===== src/rtl/apb_rr_master_arbiter.sv =====
// Round-robin arbiter sharing one APB master port between NUM_REQ valid/ready requesters.
// Sequences SETUP/ACCESS, honours wait states and aborts transfers that exceed TIMEOUT wait cycles.
module apb_rr_master_arbiter #(
   parameter int NUM_REQ    = 2,
   parameter int ADDR_WIDTH = 32,
   parameter int DATA_WIDTH = 32,
   parameter int STRB_WIDTH = (DATA_WIDTH - 1) / 8 + 1,
   parameter int TIMEOUT    = 16
) (
   input  logic                           clk,
   input  logic                           rstn,
   input  logic [NUM_REQ-1:0]             req_valid,
   output logic [NUM_REQ-1:0]             req_ready,
   input  logic [NUM_REQ-1:0]             req_write,
   input  logic [NUM_REQ*ADDR_WIDTH-1:0]  req_addr,
   input  logic [NUM_REQ*DATA_WIDTH-1:0]  req_wdata,
   input  logic [NUM_REQ*STRB_WIDTH-1:0]  req_strb,
   output logic [NUM_REQ-1:0]             rsp_valid,
   output logic [DATA_WIDTH-1:0]          rsp_rdata,
   output logic                           rsp_err,
   output logic                           rsp_timeout,
   output logic                           m_psel,
   output logic                           m_penable,
   output logic                           m_pwrite,
   output logic [ADDR_WIDTH-1:0]          m_paddr,
   output logic [DATA_WIDTH-1:0]          m_pwdata,
   output logic [STRB_WIDTH-1:0]          m_pstrb,
   input  logic [DATA_WIDTH-1:0]          m_prdata,
   input  logic                           m_pready,
   input  logic                           m_pslverr
);

   localparam int IDX_W = (NUM_REQ > 1) ? $clog2(NUM_REQ) : 1;
   localparam int CNT_W = (TIMEOUT > 1) ? $clog2(TIMEOUT + 1) : 1;

   typedef enum logic [1:0] {
      IDLE,
      SETUP,
      ACCESS
   } state_t;

   state_t            state;
   state_t            state_nxt;
   logic [IDX_W-1:0]  last_grant;
   logic [IDX_W-1:0]  owner;
   logic [IDX_W-1:0]  winner;
   logic              any_valid;
   logic              accept;
   logic              timeout_hit;
   logic [CNT_W-1:0]  wait_cnt;
   int unsigned       scan_idx;

   // Scan downward so the smallest offset from last_grant is the last to assign, i.e. wins.
   always_comb begin
      winner    = last_grant;
      any_valid = 1'b0;
      scan_idx  = 0;
      for (int unsigned i = NUM_REQ; i >= 1; i--) begin
         scan_idx = (32'(last_grant) + i) % NUM_REQ;
         if (req_valid[scan_idx]) begin
            winner    = IDX_W'(scan_idx);
            any_valid = 1'b1;
         end
      end
   end

   assign accept      = (state == IDLE) && any_valid;
   assign timeout_hit = (TIMEOUT > 0) && !m_pready && (wait_cnt == CNT_W'(TIMEOUT - 1));

   always_ff @(posedge clk or negedge rstn) begin
      if (!rstn) state <= IDLE;
      else       state <= state_nxt;
   end

   always_comb begin
      state_nxt = state;
      unique case (state)
         IDLE:    if (any_valid) state_nxt = SETUP;
         SETUP:   state_nxt = ACCESS;
         ACCESS:  if (m_pready || timeout_hit) state_nxt = IDLE;
         default: state_nxt = IDLE;
      endcase
   end

   always_comb begin
      req_ready = '0;
      if (accept) req_ready[winner] = 1'b1;
      m_psel    = (state != IDLE);
      m_penable = (state == ACCESS);
   end

   always_ff @(posedge clk or negedge rstn) begin
      if (!rstn) begin
         last_grant  <= IDX_W'(NUM_REQ - 1);
         owner       <= '0;
         m_pwrite    <= 1'b0;
         m_paddr     <= '0;
         m_pwdata    <= '0;
         m_pstrb     <= '0;
         wait_cnt    <= '0;
         rsp_valid   <= '0;
         rsp_rdata   <= '0;
         rsp_err     <= 1'b0;
         rsp_timeout <= 1'b0;
      end else begin
         rsp_valid <= '0;
         if (accept) begin
            owner      <= winner;
            last_grant <= winner;
            m_pwrite   <= req_write[winner];
            m_paddr    <= req_addr[winner*ADDR_WIDTH +: ADDR_WIDTH];
            m_pwdata   <= req_wdata[winner*DATA_WIDTH +: DATA_WIDTH];
            m_pstrb    <= req_write[winner] ? req_strb[winner*STRB_WIDTH +: STRB_WIDTH] : '0;
         end
         if (state == SETUP) wait_cnt <= '0;
         if (state == ACCESS) begin
            if (m_pready) begin
               rsp_valid[owner] <= 1'b1;
               rsp_rdata        <= m_pwrite ? '0 : m_prdata;
               rsp_err          <= m_pslverr;
               rsp_timeout      <= 1'b0;
            end else if (timeout_hit) begin
               rsp_valid[owner] <= 1'b1;
               rsp_rdata        <= '0;
               rsp_err          <= 1'b1;
               rsp_timeout      <= 1'b1;
            end else begin
               wait_cnt <= wait_cnt + 1'b1;
            end
         end
      end
   end

endmodule


===== config.mk =====
export PLATFORM = ihp-sg13g2
export DESIGN_NAME = apb_rr_master_arbiter
export DESIGN_NICKNAME = d
export VERILOG_FILES = /design/src/rtl/apb_rr_master_arbiter.sv
export SDC_FILE = /design/constraint.sdc
export NUM_CORES = 1
export LEC_CHECK = 0
export BUFFER_PORTS_ARGS = -buffer_cell sg13g2_buf_2
export CAP_MARGIN = 20
export CORE_AREA = 17 17 199 202
export CTS_BUF_LIST = sg13g2_buf_4
export DETAILED_ROUTE_END_ITERATION = 6
export DIE_AREA = 0 0 216 219
export GPL_TIMING_DRIVEN = 0
export SKIP_CTS_REPAIR_TIMING = 1
export SLEW_MARGIN = 20
export SYNTH_ARGS = -nofsm -noshare
export SYNTH_HDL_FRONTEND = slang
export SYNTH_SLANG_ARGS = --single-unit

===== constraint.sdc =====
create_clock -name clk -period 1.4 [get_ports clk]
set_input_delay 0.21 -clock clk [delete_from_list [all_inputs] [get_ports clk]]
set_output_delay 0.21 -clock clk [all_outputs]
set_load 0.02 [all_outputs]

==> results of run 1 <==
## worst paths after layout
path                                end  depth (start not counted)  slack [ns]   startpoint
hold reg to reg            rsp_valid[0]                          1        0.24        owner
setup / recovery           req_ready[1]                          9       -0.08   last_grant
max in group asynchronous  m_pwdata[15]                          5        0.32         rstn
min in group asynchronous  rsp_rdata[5]                          2        0.20         rstn
setup reg to reg             m_paddr[6]                         10        0.03   last_grant
hold / removal               m_pstrb[0]                          3        0.04  req_strb[4]
## cells in the mapped netlist, types with 2 or more instances
library cell,count
and4_1,2
and3_1,3
nand2_1,6
buf_4,5
dfrbpq_1,114
and2_1,35
mux2_1,130
o21ai_1,8
buf_16,3
a22oi_1,4
nor2_1,10
nand2b_1,3
buf_2,4
a221oi_1,4
a21oi_1,4
buf_8,12
inv_1,11
a21o_1,34
## cells by family after synthesis
kind of cell | count (synthesis)
multiplexers | 130
AO/OA/AOI/OAI | 54
buffers and inverters | 37
AND/OR/NAND/NOR | 68
flip-flops | 114
## flip-flops by register name, indices dropped and copies added, names as in the netlist
| signal | count |
|---|---|
| m_pwdata | 32 |
| rsp_valid | 2 |
| wait_cnt | 5 |
| m_paddr | 32 |
| m_pwrite | 1 |
| rsp_timeout | 1 |
| rsp_err | 1 |
| last_grant | 1 |
| m_pstrb | 4 |
| owner | 1 |
| state | 2 |
| rsp_rdata | 32 |
## per-layer routing
layer,vias up,share of wire [%]
Metal1,2364,-
Metal2,2052,52
Metal3,10,48
Metal4,0,0.10
Metal5,-,0
## metrics by stage
stage,hold slack (ns),cell area [sq um],setup TNS (ns)
final,0.0360,14200,-0.142
after global routing,0.00128,14200,-1.07
after CTS,-0.00495,13500,-14.51
after detailed placement,0.238,12700,-16.37
after global placement,0.233,12400,-55.63
after floorplan,0.230,9820,0
## worst max-delay path, delay by kind of cell, from the launching register on
| family | cells | cell delay (ns) |
|---|---|---|
| buffers and inverters | 6 | 0.46 |
| flip-flops | 1 | 0.21 |
| AND/OR/NAND/NOR | 2 | 0.14 |
| AO/OA/AOI/OAI | 1 | 0.05 |
## power breakdown
group          switching (mW)  internal [mW]
clock                   0.937           1.30
combinational            2.51           3.17
sequential              0.441           6.34
## layout make-up
class | count | share of cell area, %
multi-input cells | 252 | 25.5
plain buffers | 24 | 4.22
repair buffers | 369 | 25.0
clock inverters | 14 | 0.535
inverters | 12 | 0.548
flip-flops and latches | 114 | 39.2
clock buffers | 49 | 4.99
==> impl_metrics.yaml, run 1 <==
cells_and_area:
  seqCellArea_sq_um: 5590
  synthToLayoutAreaGrowth_pct: 45.1
  final_util_pct: 43.3
  final_cell_mix: "buf_2 (298), mux2_1 (130), dfrbpq_1 (113)"
  drive_above_1_share_pct: 46.0
  final_common_cell: "buf_2"
  nFillCells: 1973
  fin_nets: 998
  multiInputGateArea_sq_um: 3640
  num_antenna_cells: 0
  finalNonFillerCells: 834
worst_hold_path:
  hold_class: "input port to flip-flop"
power_and_ir_drop:
  power_density_nw_per_um2: 1030
  ir_worst_vdd_mv: 5.88
  power_mw: 14.7
  leakage_nw: 1280
timing:
  worst_slew_pin_slew_ns: 0.249
  finalCriticalPeriod_ns: 1.48
  drv_fanout: 1
  fin_ws_ns: -0.0787
  final_max_slew_viol_count: 0
  period_share_pct: 106
  hold_violations: 0
  clock.fmax_mhz: 676
  slew_headroom_pct: 90.1
  rsz0062_at_grt: "true"
  skew_ns: 0.00776
  finalSetupViolCount: 2
placed_design:
  place.gp.congestion: 0.594
  dp_hpwl_mm: 20.9
  port_buffers: 284
  pre_cts_ws_ns: -0.495
  dp.cells: 727
setup_path:
  slowest_stage: "dfrbpq_2"
  path_class: "flip-flop to output pin"
  worst_path_most_repeated_cell: "buf_16"
  cp_max_fo: 6
  cp.required_ns: 1.19
  crit_path_start_kind: "flip-flop"
  path_cells: "nand2_2 > o21ai_1 > buf_4 > buf_16 > buf_16 > buf_16 > buf_16 > and2_1 > buf_8"
  end_kind: "output pin"
  slowest_delay_ns: 0.21
  arrival_ns: 1.27
clock_network:
  cts-buffers-inserted: 49
  cts_buffer_depth: 3
  htreeDepth: 5
  clkLatencyLatePin_ns: 0.39
  clkSinkCount: 114
  clkTransAtPathRegs_ns: 0.04
  tritoncts: "built"
  ctsRootBufferMaster: "buf_4"
grt:
  grtUsagemetal3_pct: 12.4
  grt_overflow: 0
  grt_pass1_vias: 4919
  antenna_found_initial: 0
  grt_pass1_wl_mm: 37.6
  gr-usage-all-layers_pct: 7.24
  grt_start_max_net_pins: 17
  gr-usage-metal2_pct: 17.1
  grt_busiest_layer: "Metal2"
  use_metal4_pct: 0
floorplan:
  n_tap_cell: 0
  die_area_sq_um: 47300
  num_rows: 48
  die_h_microns: 219
  core_area_sq_um: 32900
  die_w_microns: 216
  pin_count: 285
  start_util_pct: 29.8
drt:
  wl_metal3_mm: 12.5
  drt_iter0_drc: 112
  ant_nets: 0
  post_drt_wl_per_cell_microns: 31.6
  wl_metal2_mm: 13.8
  dr_wl_metal4_microns: 27
  drc: 0
  totalWireLength_mm: 26.3
  dr.pass1.iters: 4
  vias: 4426
  via_per_inst: 5.31
synthesis:
  synth.area.mux_share_pct: 24.0
  synth_comb_area_leader: "multiplexers"
  synth_top_area_cell: "dfrbpq_1"
  synth-seq-cells: 114
  netlist_area_sq_um: 9820
  yosysTopAreaCellShare_pct: 56.9
  seq_area_frac_synth_pct: 56.9
  yosysWarnings: 1
  synth_area_leaders: "dfrbpq_1 (57%), mux2_1 (24%), a21o_1 (4.4%), and2_1 (3.2%), buf_8 (2.9%)"
  yosys.area_share.simple_pct: 6.38
  synth_xor_area_share_pct: 0
  synth_cells: 403
  syn_nets: 579
  synth-compound-area-share_pct: 6.54
  synth_ff_type: "dfrbpq_1"
  yosys.cell_types.count: 29
  syn_avg_cell_area_sq_um: 24.4
run_status:
  violations: "fanout limit, setup timing"
  outcome: "finished with violations"
run:
  cap_violations: 0
(Power assumes the default switching activity.)
==> run 2, diff against run 1 <==
--- a/config.mk
+++ b/config.mk
@@ -9,9 +9,11 @@
 export CAP_MARGIN = 20
 export CORE_AREA = 17 17 199 202
 export CTS_BUF_LIST = sg13g2_buf_4
+export CTS_CLUSTER_DIAMETER = 40
 export DETAILED_ROUTE_END_ITERATION = 6
 export DIE_AREA = 0 0 216 219
 export GPL_TIMING_DRIVEN = 0
+export RECOVER_POWER = 25
 export SKIP_CTS_REPAIR_TIMING = 1
 export SLEW_MARGIN = 20
 export SYNTH_ARGS = -nofsm -noshare
==> run 2 against run 1 <==
Effect of this change: the flow still finishes with violations (fanout limit, setup timing); clock power about the same; sequential power about the same; clock-buffer cell count unchanged; sequential share of layout area about the same; critical path type unchanged; critical endpoint unchanged.
==> impl_metrics.yaml, run 2 (synthesized netlist as in run 1, its figures left out) <==
grt:
  grt_overflow: 0
  grt_pass1_wl_mm: 37.6
  grt_busiest_layer: "Metal2"
  gr-usage-all-layers_pct: 7.24
  grtUsagemetal3_pct: 12.4
  use_metal4_pct: 0
  antenna_found_initial: 0
  grt_start_max_net_pins: 17
  gr-usage-metal2_pct: 17.1
  grt_pass1_vias: 4919
clock_network:
  cts_buffer_depth: 3
  htreeDepth: 5
  ctsRootBufferMaster: "buf_4"
  cts-buffers-inserted: 49
  tritoncts: "built"
  clkLatencyLatePin_ns: 0.39
  clkTransAtPathRegs_ns: 0.04
  clkSinkCount: 114
placed_design:
  dp_hpwl_mm: 20.9
  dpl_cell_area_sq_um: 12700
  place.gp.congestion: 0.594
  dp.cells: 727
  port_buffers: 284
timing:
  finalSetupViolCount: 2
  fin_ws_ns: -0.0787
  period_share_pct: 106
  clock.fmax_mhz: 676
  final_max_slew_viol_count: 0
  whs_ns: 0.0360
  hold_violations: 0
  worst_slew_pin_slew_ns: 0.249
  slew_headroom_pct: 90.1
  drv_fanout: 1
  finalCriticalPeriod_ns: 1.48
  skew_ns: 0.00776
  rsz0062_at_grt: "true"
floorplan:
  start_util_pct: 29.8
  pin_count: 285
  n_tap_cell: 0
  die_h_microns: 219
  die_w_microns: 216
  num_rows: 48
  core_area_sq_um: 32900
  die_area_sq_um: 47300
setup_path:
  cp.required_ns: 1.19
  path_depth: 9
  cp_max_fo: 6
  critical_path_buf_inv_count: 6
  arrival_ns: 1.27
  slowest_stage: "dfrbpq_2"
  slowest_delay_ns: 0.21
  timing.rr.end: "m_paddr[6]"
  cp-startpoint: "last_grant"
  crit_path_start_kind: "flip-flop"
  crit_family: "buffers and inverters"
  r2r_start: "last_grant"
  end_kind: "output pin"
  worst_path_most_repeated_cell: "buf_16"
  path_class: "flip-flop to output pin"
  regToRegSetupSlack_ns: 0.03
  worstSetupEndpoint: "req_ready[1]"
  rr_worst_depth: 10
  path_cells: "nand2_2 > o21ai_1 > buf_4 > buf_16 > buf_16 > buf_16 > buf_16 > and2_1 > buf_8"
cells_and_area:
  synthToLayoutAreaGrowth_pct: 45.1
  final_common_cell: "buf_2"
  drive_above_1_share_pct: 45.9
  final_cell_mix: "buf_2 (297), mux2_1 (130), dfrbpq_1 (113)"
  final_util_pct: 43.3
  fin_nets: 998
  fin_area_sq_um: 14200
  num_antenna_cells: 0
  finalNonFillerCells: 834
  reg.largest.list: "m_paddr: 32 flops, m_pwdata: 32 flops, rsp_rdata: 32 flops"
power_and_ir_drop:
  power_mw: 14.7
  leakage_nw: 1280
  power_density_nw_per_um2: 1030
  ir_worst_vdd_mv: 5.88
drt:
  via_per_inst: 5.31
  post_drt_wl_per_cell_microns: 31.6
  vias: 4426
  totalWireLength_mm: 26.3
  drc: 0
  ant_nets: 0
  dr.pass1.iters: 4
  drt_iter0_drc: 112
worst_hold_path:
  hold_class: "input port to flip-flop"
run_status:
  outcome: "finished with violations"
  violations: "fanout limit, setup timing"
run:
  cap_violations: 0
-- run 2: worst min path at each step --
stage            startpoint             to  depth (start not counted)
6_report        req_strb[4]     m_pstrb[0]                          3
5_1_grt        m_prdata[31]  rsp_rdata[31]                          3
4_1_cts           m_pslverr        rsp_err                          3
3_5_place_dp          owner   rsp_valid[0]                          1
3_3_place_gp          owner   rsp_valid[0]                          1
2_1_floorplan         owner   rsp_valid[0]                          1
-- run 2: cell type report --
| type | instances | area, sq um |
|---|---|---|
| inverters | 12 | 78.0 |
| flip-flops and latches | 114 | 5590 |
| plain buffers | 24 | 601 |
| clock buffers | 49 | 711 |
| multi-input cells | 252 | 3640 |
| fillers | 1974 | 18700 |
| repair buffers | 369 | 3550 |
| clock inverters | 14 | 76.2 |
-- run 2: report_power, final --
group | internal, mW | total, mW | switching (mW)
sequential | 6.34 | 6.79 | 0.441
clock | 1.30 | 2.24 | 0.937
combinational | 3.17 | 5.67 | 2.51
total | 10.8 | 14.7 | 3.89
-- run 2: metrics by stage --
step,TNS (ns),worst slack (ns)
2_1_floorplan,0,0.398
3_5_place_dp,-16.37,-0.495
5_1_grt,-1.07,-0.213
6_report,-0.142,-0.0787
3_3_place_gp,-55.63,-0.525
4_1_cts,-14.51,-0.786
-- run 2: per-layer routing --
metal | routed length [microns] | vias up | part of all wire [%]
Metal1 | - | 2364 | -
Metal2 | 13800 | 2052 | 52
Metal3 | 12500 | 10 | 48
Metal4 | 27 | 0 | 0.10
Metal5 | 0 | - | 0
-- run 2: tightest hold or removal path, stage by stage --
cell and delay, ns:
buf_2 0.05, a22oi_1 0.06, o21ai_1 0.04
==> run 3, diff against run 2 <==
--- a/config.mk
+++ b/config.mk
@@ -7,14 +7,19 @@
 export LEC_CHECK = 0
 export BUFFER_PORTS_ARGS = -buffer_cell sg13g2_buf_2
 export CAP_MARGIN = 20
+export CELL_PAD_IN_SITES_DETAIL_PLACEMENT = 1
+export CELL_PAD_IN_SITES_GLOBAL_PLACEMENT = 1
 export CORE_AREA = 17 17 199 202
 export CTS_BUF_LIST = sg13g2_buf_4
 export CTS_CLUSTER_DIAMETER = 40
+export CTS_CLUSTER_SIZE = 4
 export DETAILED_ROUTE_END_ITERATION = 6
 export DIE_AREA = 0 0 216 219
 export GPL_TIMING_DRIVEN = 0
+export PLACE_DENSITY_LB_ADDON = 0.1
 export RECOVER_POWER = 25
 export SKIP_CTS_REPAIR_TIMING = 1
+export SKIP_LAST_GASP = 1
 export SLEW_MARGIN = 20
 export SYNTH_ARGS = -nofsm -noshare
 export SYNTH_HDL_FRONTEND = slang
==> run 3 against run 2 <==
Effect of this change: clock skew about the same; utilization up 0.39 points; the run still ends with fanout limit, setup timing unresolved; register-to-register slack about the same; hold slack better by 0.0012 ns; global-route usage up 0.54 points; maximum frequency up 2.0%; via count up 2.4%; clock power about the same.
==> impl_metrics.yaml, run 3 (synthesized netlist as in run 1, its figures left out) <==
cells_and_area:
  reg.largest.list: "m_paddr: 32 flops, m_pwdata: 32 flops, rsp_rdata: 32 flops"
  finalNonFillerCells: 845
  final_cell_mix: "buf_2 (299), mux2_1 (130), dfrbpq_1 (112)"
  final_common_cell: "buf_2"
  fin_nets: 1009
  drive_above_1_share_pct: 45.6
  synthToLayoutAreaGrowth_pct: 46.4
  fin_area_sq_um: 14400
  num_antenna_cells: 0
  final_util_pct: 43.7
timing:
  finalSetupViolCount: 2
  tns_ns: -0.0972
  fin_ws_ns: -0.0499
  finalCriticalPeriod_ns: 1.45
  period_share_pct: 104
  worst_slew_pin_slew_ns: 0.259
  final_max_slew_viol_count: 0
  skew_ns: 0.00765
  rsz0062_at_grt: "true"
  clock.fmax_mhz: 690
  hold_violations: 0
  drv_fanout: 1
  slew_headroom_pct: 89.7
clock_network:
  ctsRootBufferMaster: "buf_4"
  htreeDepth: 5
  clkLatencyLatePin_ns: 0.39
  cts_buffer_depth: 3
  cts-buffers-inserted: 49
  clkSinkCount: 114
  clkTransAtPathRegs_ns: 0.04
  tritoncts: "built"
floorplan:
  die_h_microns: 219
  die_area_sq_um: 47300
  core_area_sq_um: 32900
  start_util_pct: 29.8
  num_rows: 48
  n_tap_cell: 0
  pin_count: 285
  die_w_microns: 216
setup_path:
  end_kind: "output pin"
  r2r_start: "last_grant"
  critical_path_buf_inv_count: 6
  arrival_ns: 1.24
  rr_worst_depth: 10
  path_cells: "nand2_2 > o21ai_1 > buf_2 > buf_8 > buf_16 > buf_16 > buf_16 > and2_1 > buf_8"
  timing.rr.end: "m_paddr[4]"
  regToRegSetupSlack_ns: 0.03
  cp.required_ns: 1.19
  crit_path_start_kind: "flip-flop"
  path_class: "flip-flop to output pin"
  cp_max_fo: 6
  crit_family: "buffers and inverters"
  worst_path_most_repeated_cell: "buf_16"
  slowest_delay_ns: 0.21
  slowest_stage: "dfrbpq_2"
worst_hold_path:
  min-delay-start: "req_strb[3]"
  hold_class: "input port to flip-flop"
  hold-path-cell-count: 3
  min_delay_worst_endpoint: "m_pstrb[3]"
grt:
  grt_start_max_net_pins: 17
  antenna_found_initial: 0
  gr-usage-all-layers_pct: 7.79
  grt_overflow: 0
  grt_pass1_wl_mm: 40.3
  grt_pass1_vias: 5064
drt:
  post_drt_wl_per_cell_microns: 33.8
  vias: 4532
  drt_iter0_drc: 97
  ant_nets: 0
  via_per_inst: 5.36
  totalWireLength_mm: 28.6
  drc: 0
  dr.pass1.iters: 4
power_and_ir_drop:
  leakage_nw: 1210
  ir_worst_vdd_mv: 13.8
  power_density_nw_per_um2: 1030
placed_design:
  place.gp.congestion: 0.596
  dp.cells: 727
  port_buffers: 284
  dpl_cell_area_sq_um: 12700
  pre_cts_ws_ns: -0.408
  dp_hpwl_mm: 22.6
run_status:
  outcome: "finished with violations"
  violations: "fanout limit, setup timing"
run:
  cap_violations: 0
-- run 3: cell count changes in the layout (fill, tap and decap cells not counted), moves of 2 or more --
cell and change:
dlygate4sd3_1 +7, buf_1 +3, buf_2 +2, buf_4 -2, buf_8 +2
-- run 3: final cells by class --
cell class | instances | area, sq um
Buffer | 24 | 582
Clock buffer | 49 | 711
Clock inverter | 14 | 76.2
Fill cell | 2188 | 18500
Inverter | 12 | 78.0
Multi-Input combinational cell | 252 | 3640
Sequential cell | 114 | 5590
Timing Repair Buffer | 380 | 3700
-- run 3: how the worst max path moves through the flow --
stage,startpoint,to,slack (ns),cells past startpoint
floorplan,wait_cnt[0],rsp_rdata[10],0.40,6
CTS,last_grant,req_ready[0],-0.80,9
global placement,rstn,wait_cnt[2],-0.56,1
detailed placement,req_valid[1],m_paddr[16],-0.41,10
finish,last_grant,req_ready[1],-0.05,9
global route,state[1],req_ready[1],-0.16,8
-- run 3: metrics by stage --
stage                     hold WS (ns)  power, mW
after floorplan                  0.230       10.1
after global placement           0.236       11.9
after detailed placement         0.240       12.1
after CTS                     -0.00816       14.4
after global routing          0.000154       15.5
final                           0.0372       14.7
-- run 3: power breakdown --
part           total (mW)  switching, mW  internal, mW
clock                2.24          0.940          1.30
combinational        5.71           2.55          3.16
sequential           6.79          0.446          6.35
-- run 3: routing by layer --
layer	global-route usage [%]	routed length, microns	vias to the layer above
Metal5	0	24	-
Metal4	0	82	2
Metal3	13.0	13200	13
Metal2	18.8	15300	2124
Metal1	-	-	2393
-- run 3: tightest hold or removal path, delay by kind of cell --
kind,cells,cell delay (ns)
AOI/OAI and AO/OA,2,0.10
buffers and inverters,1,0.05
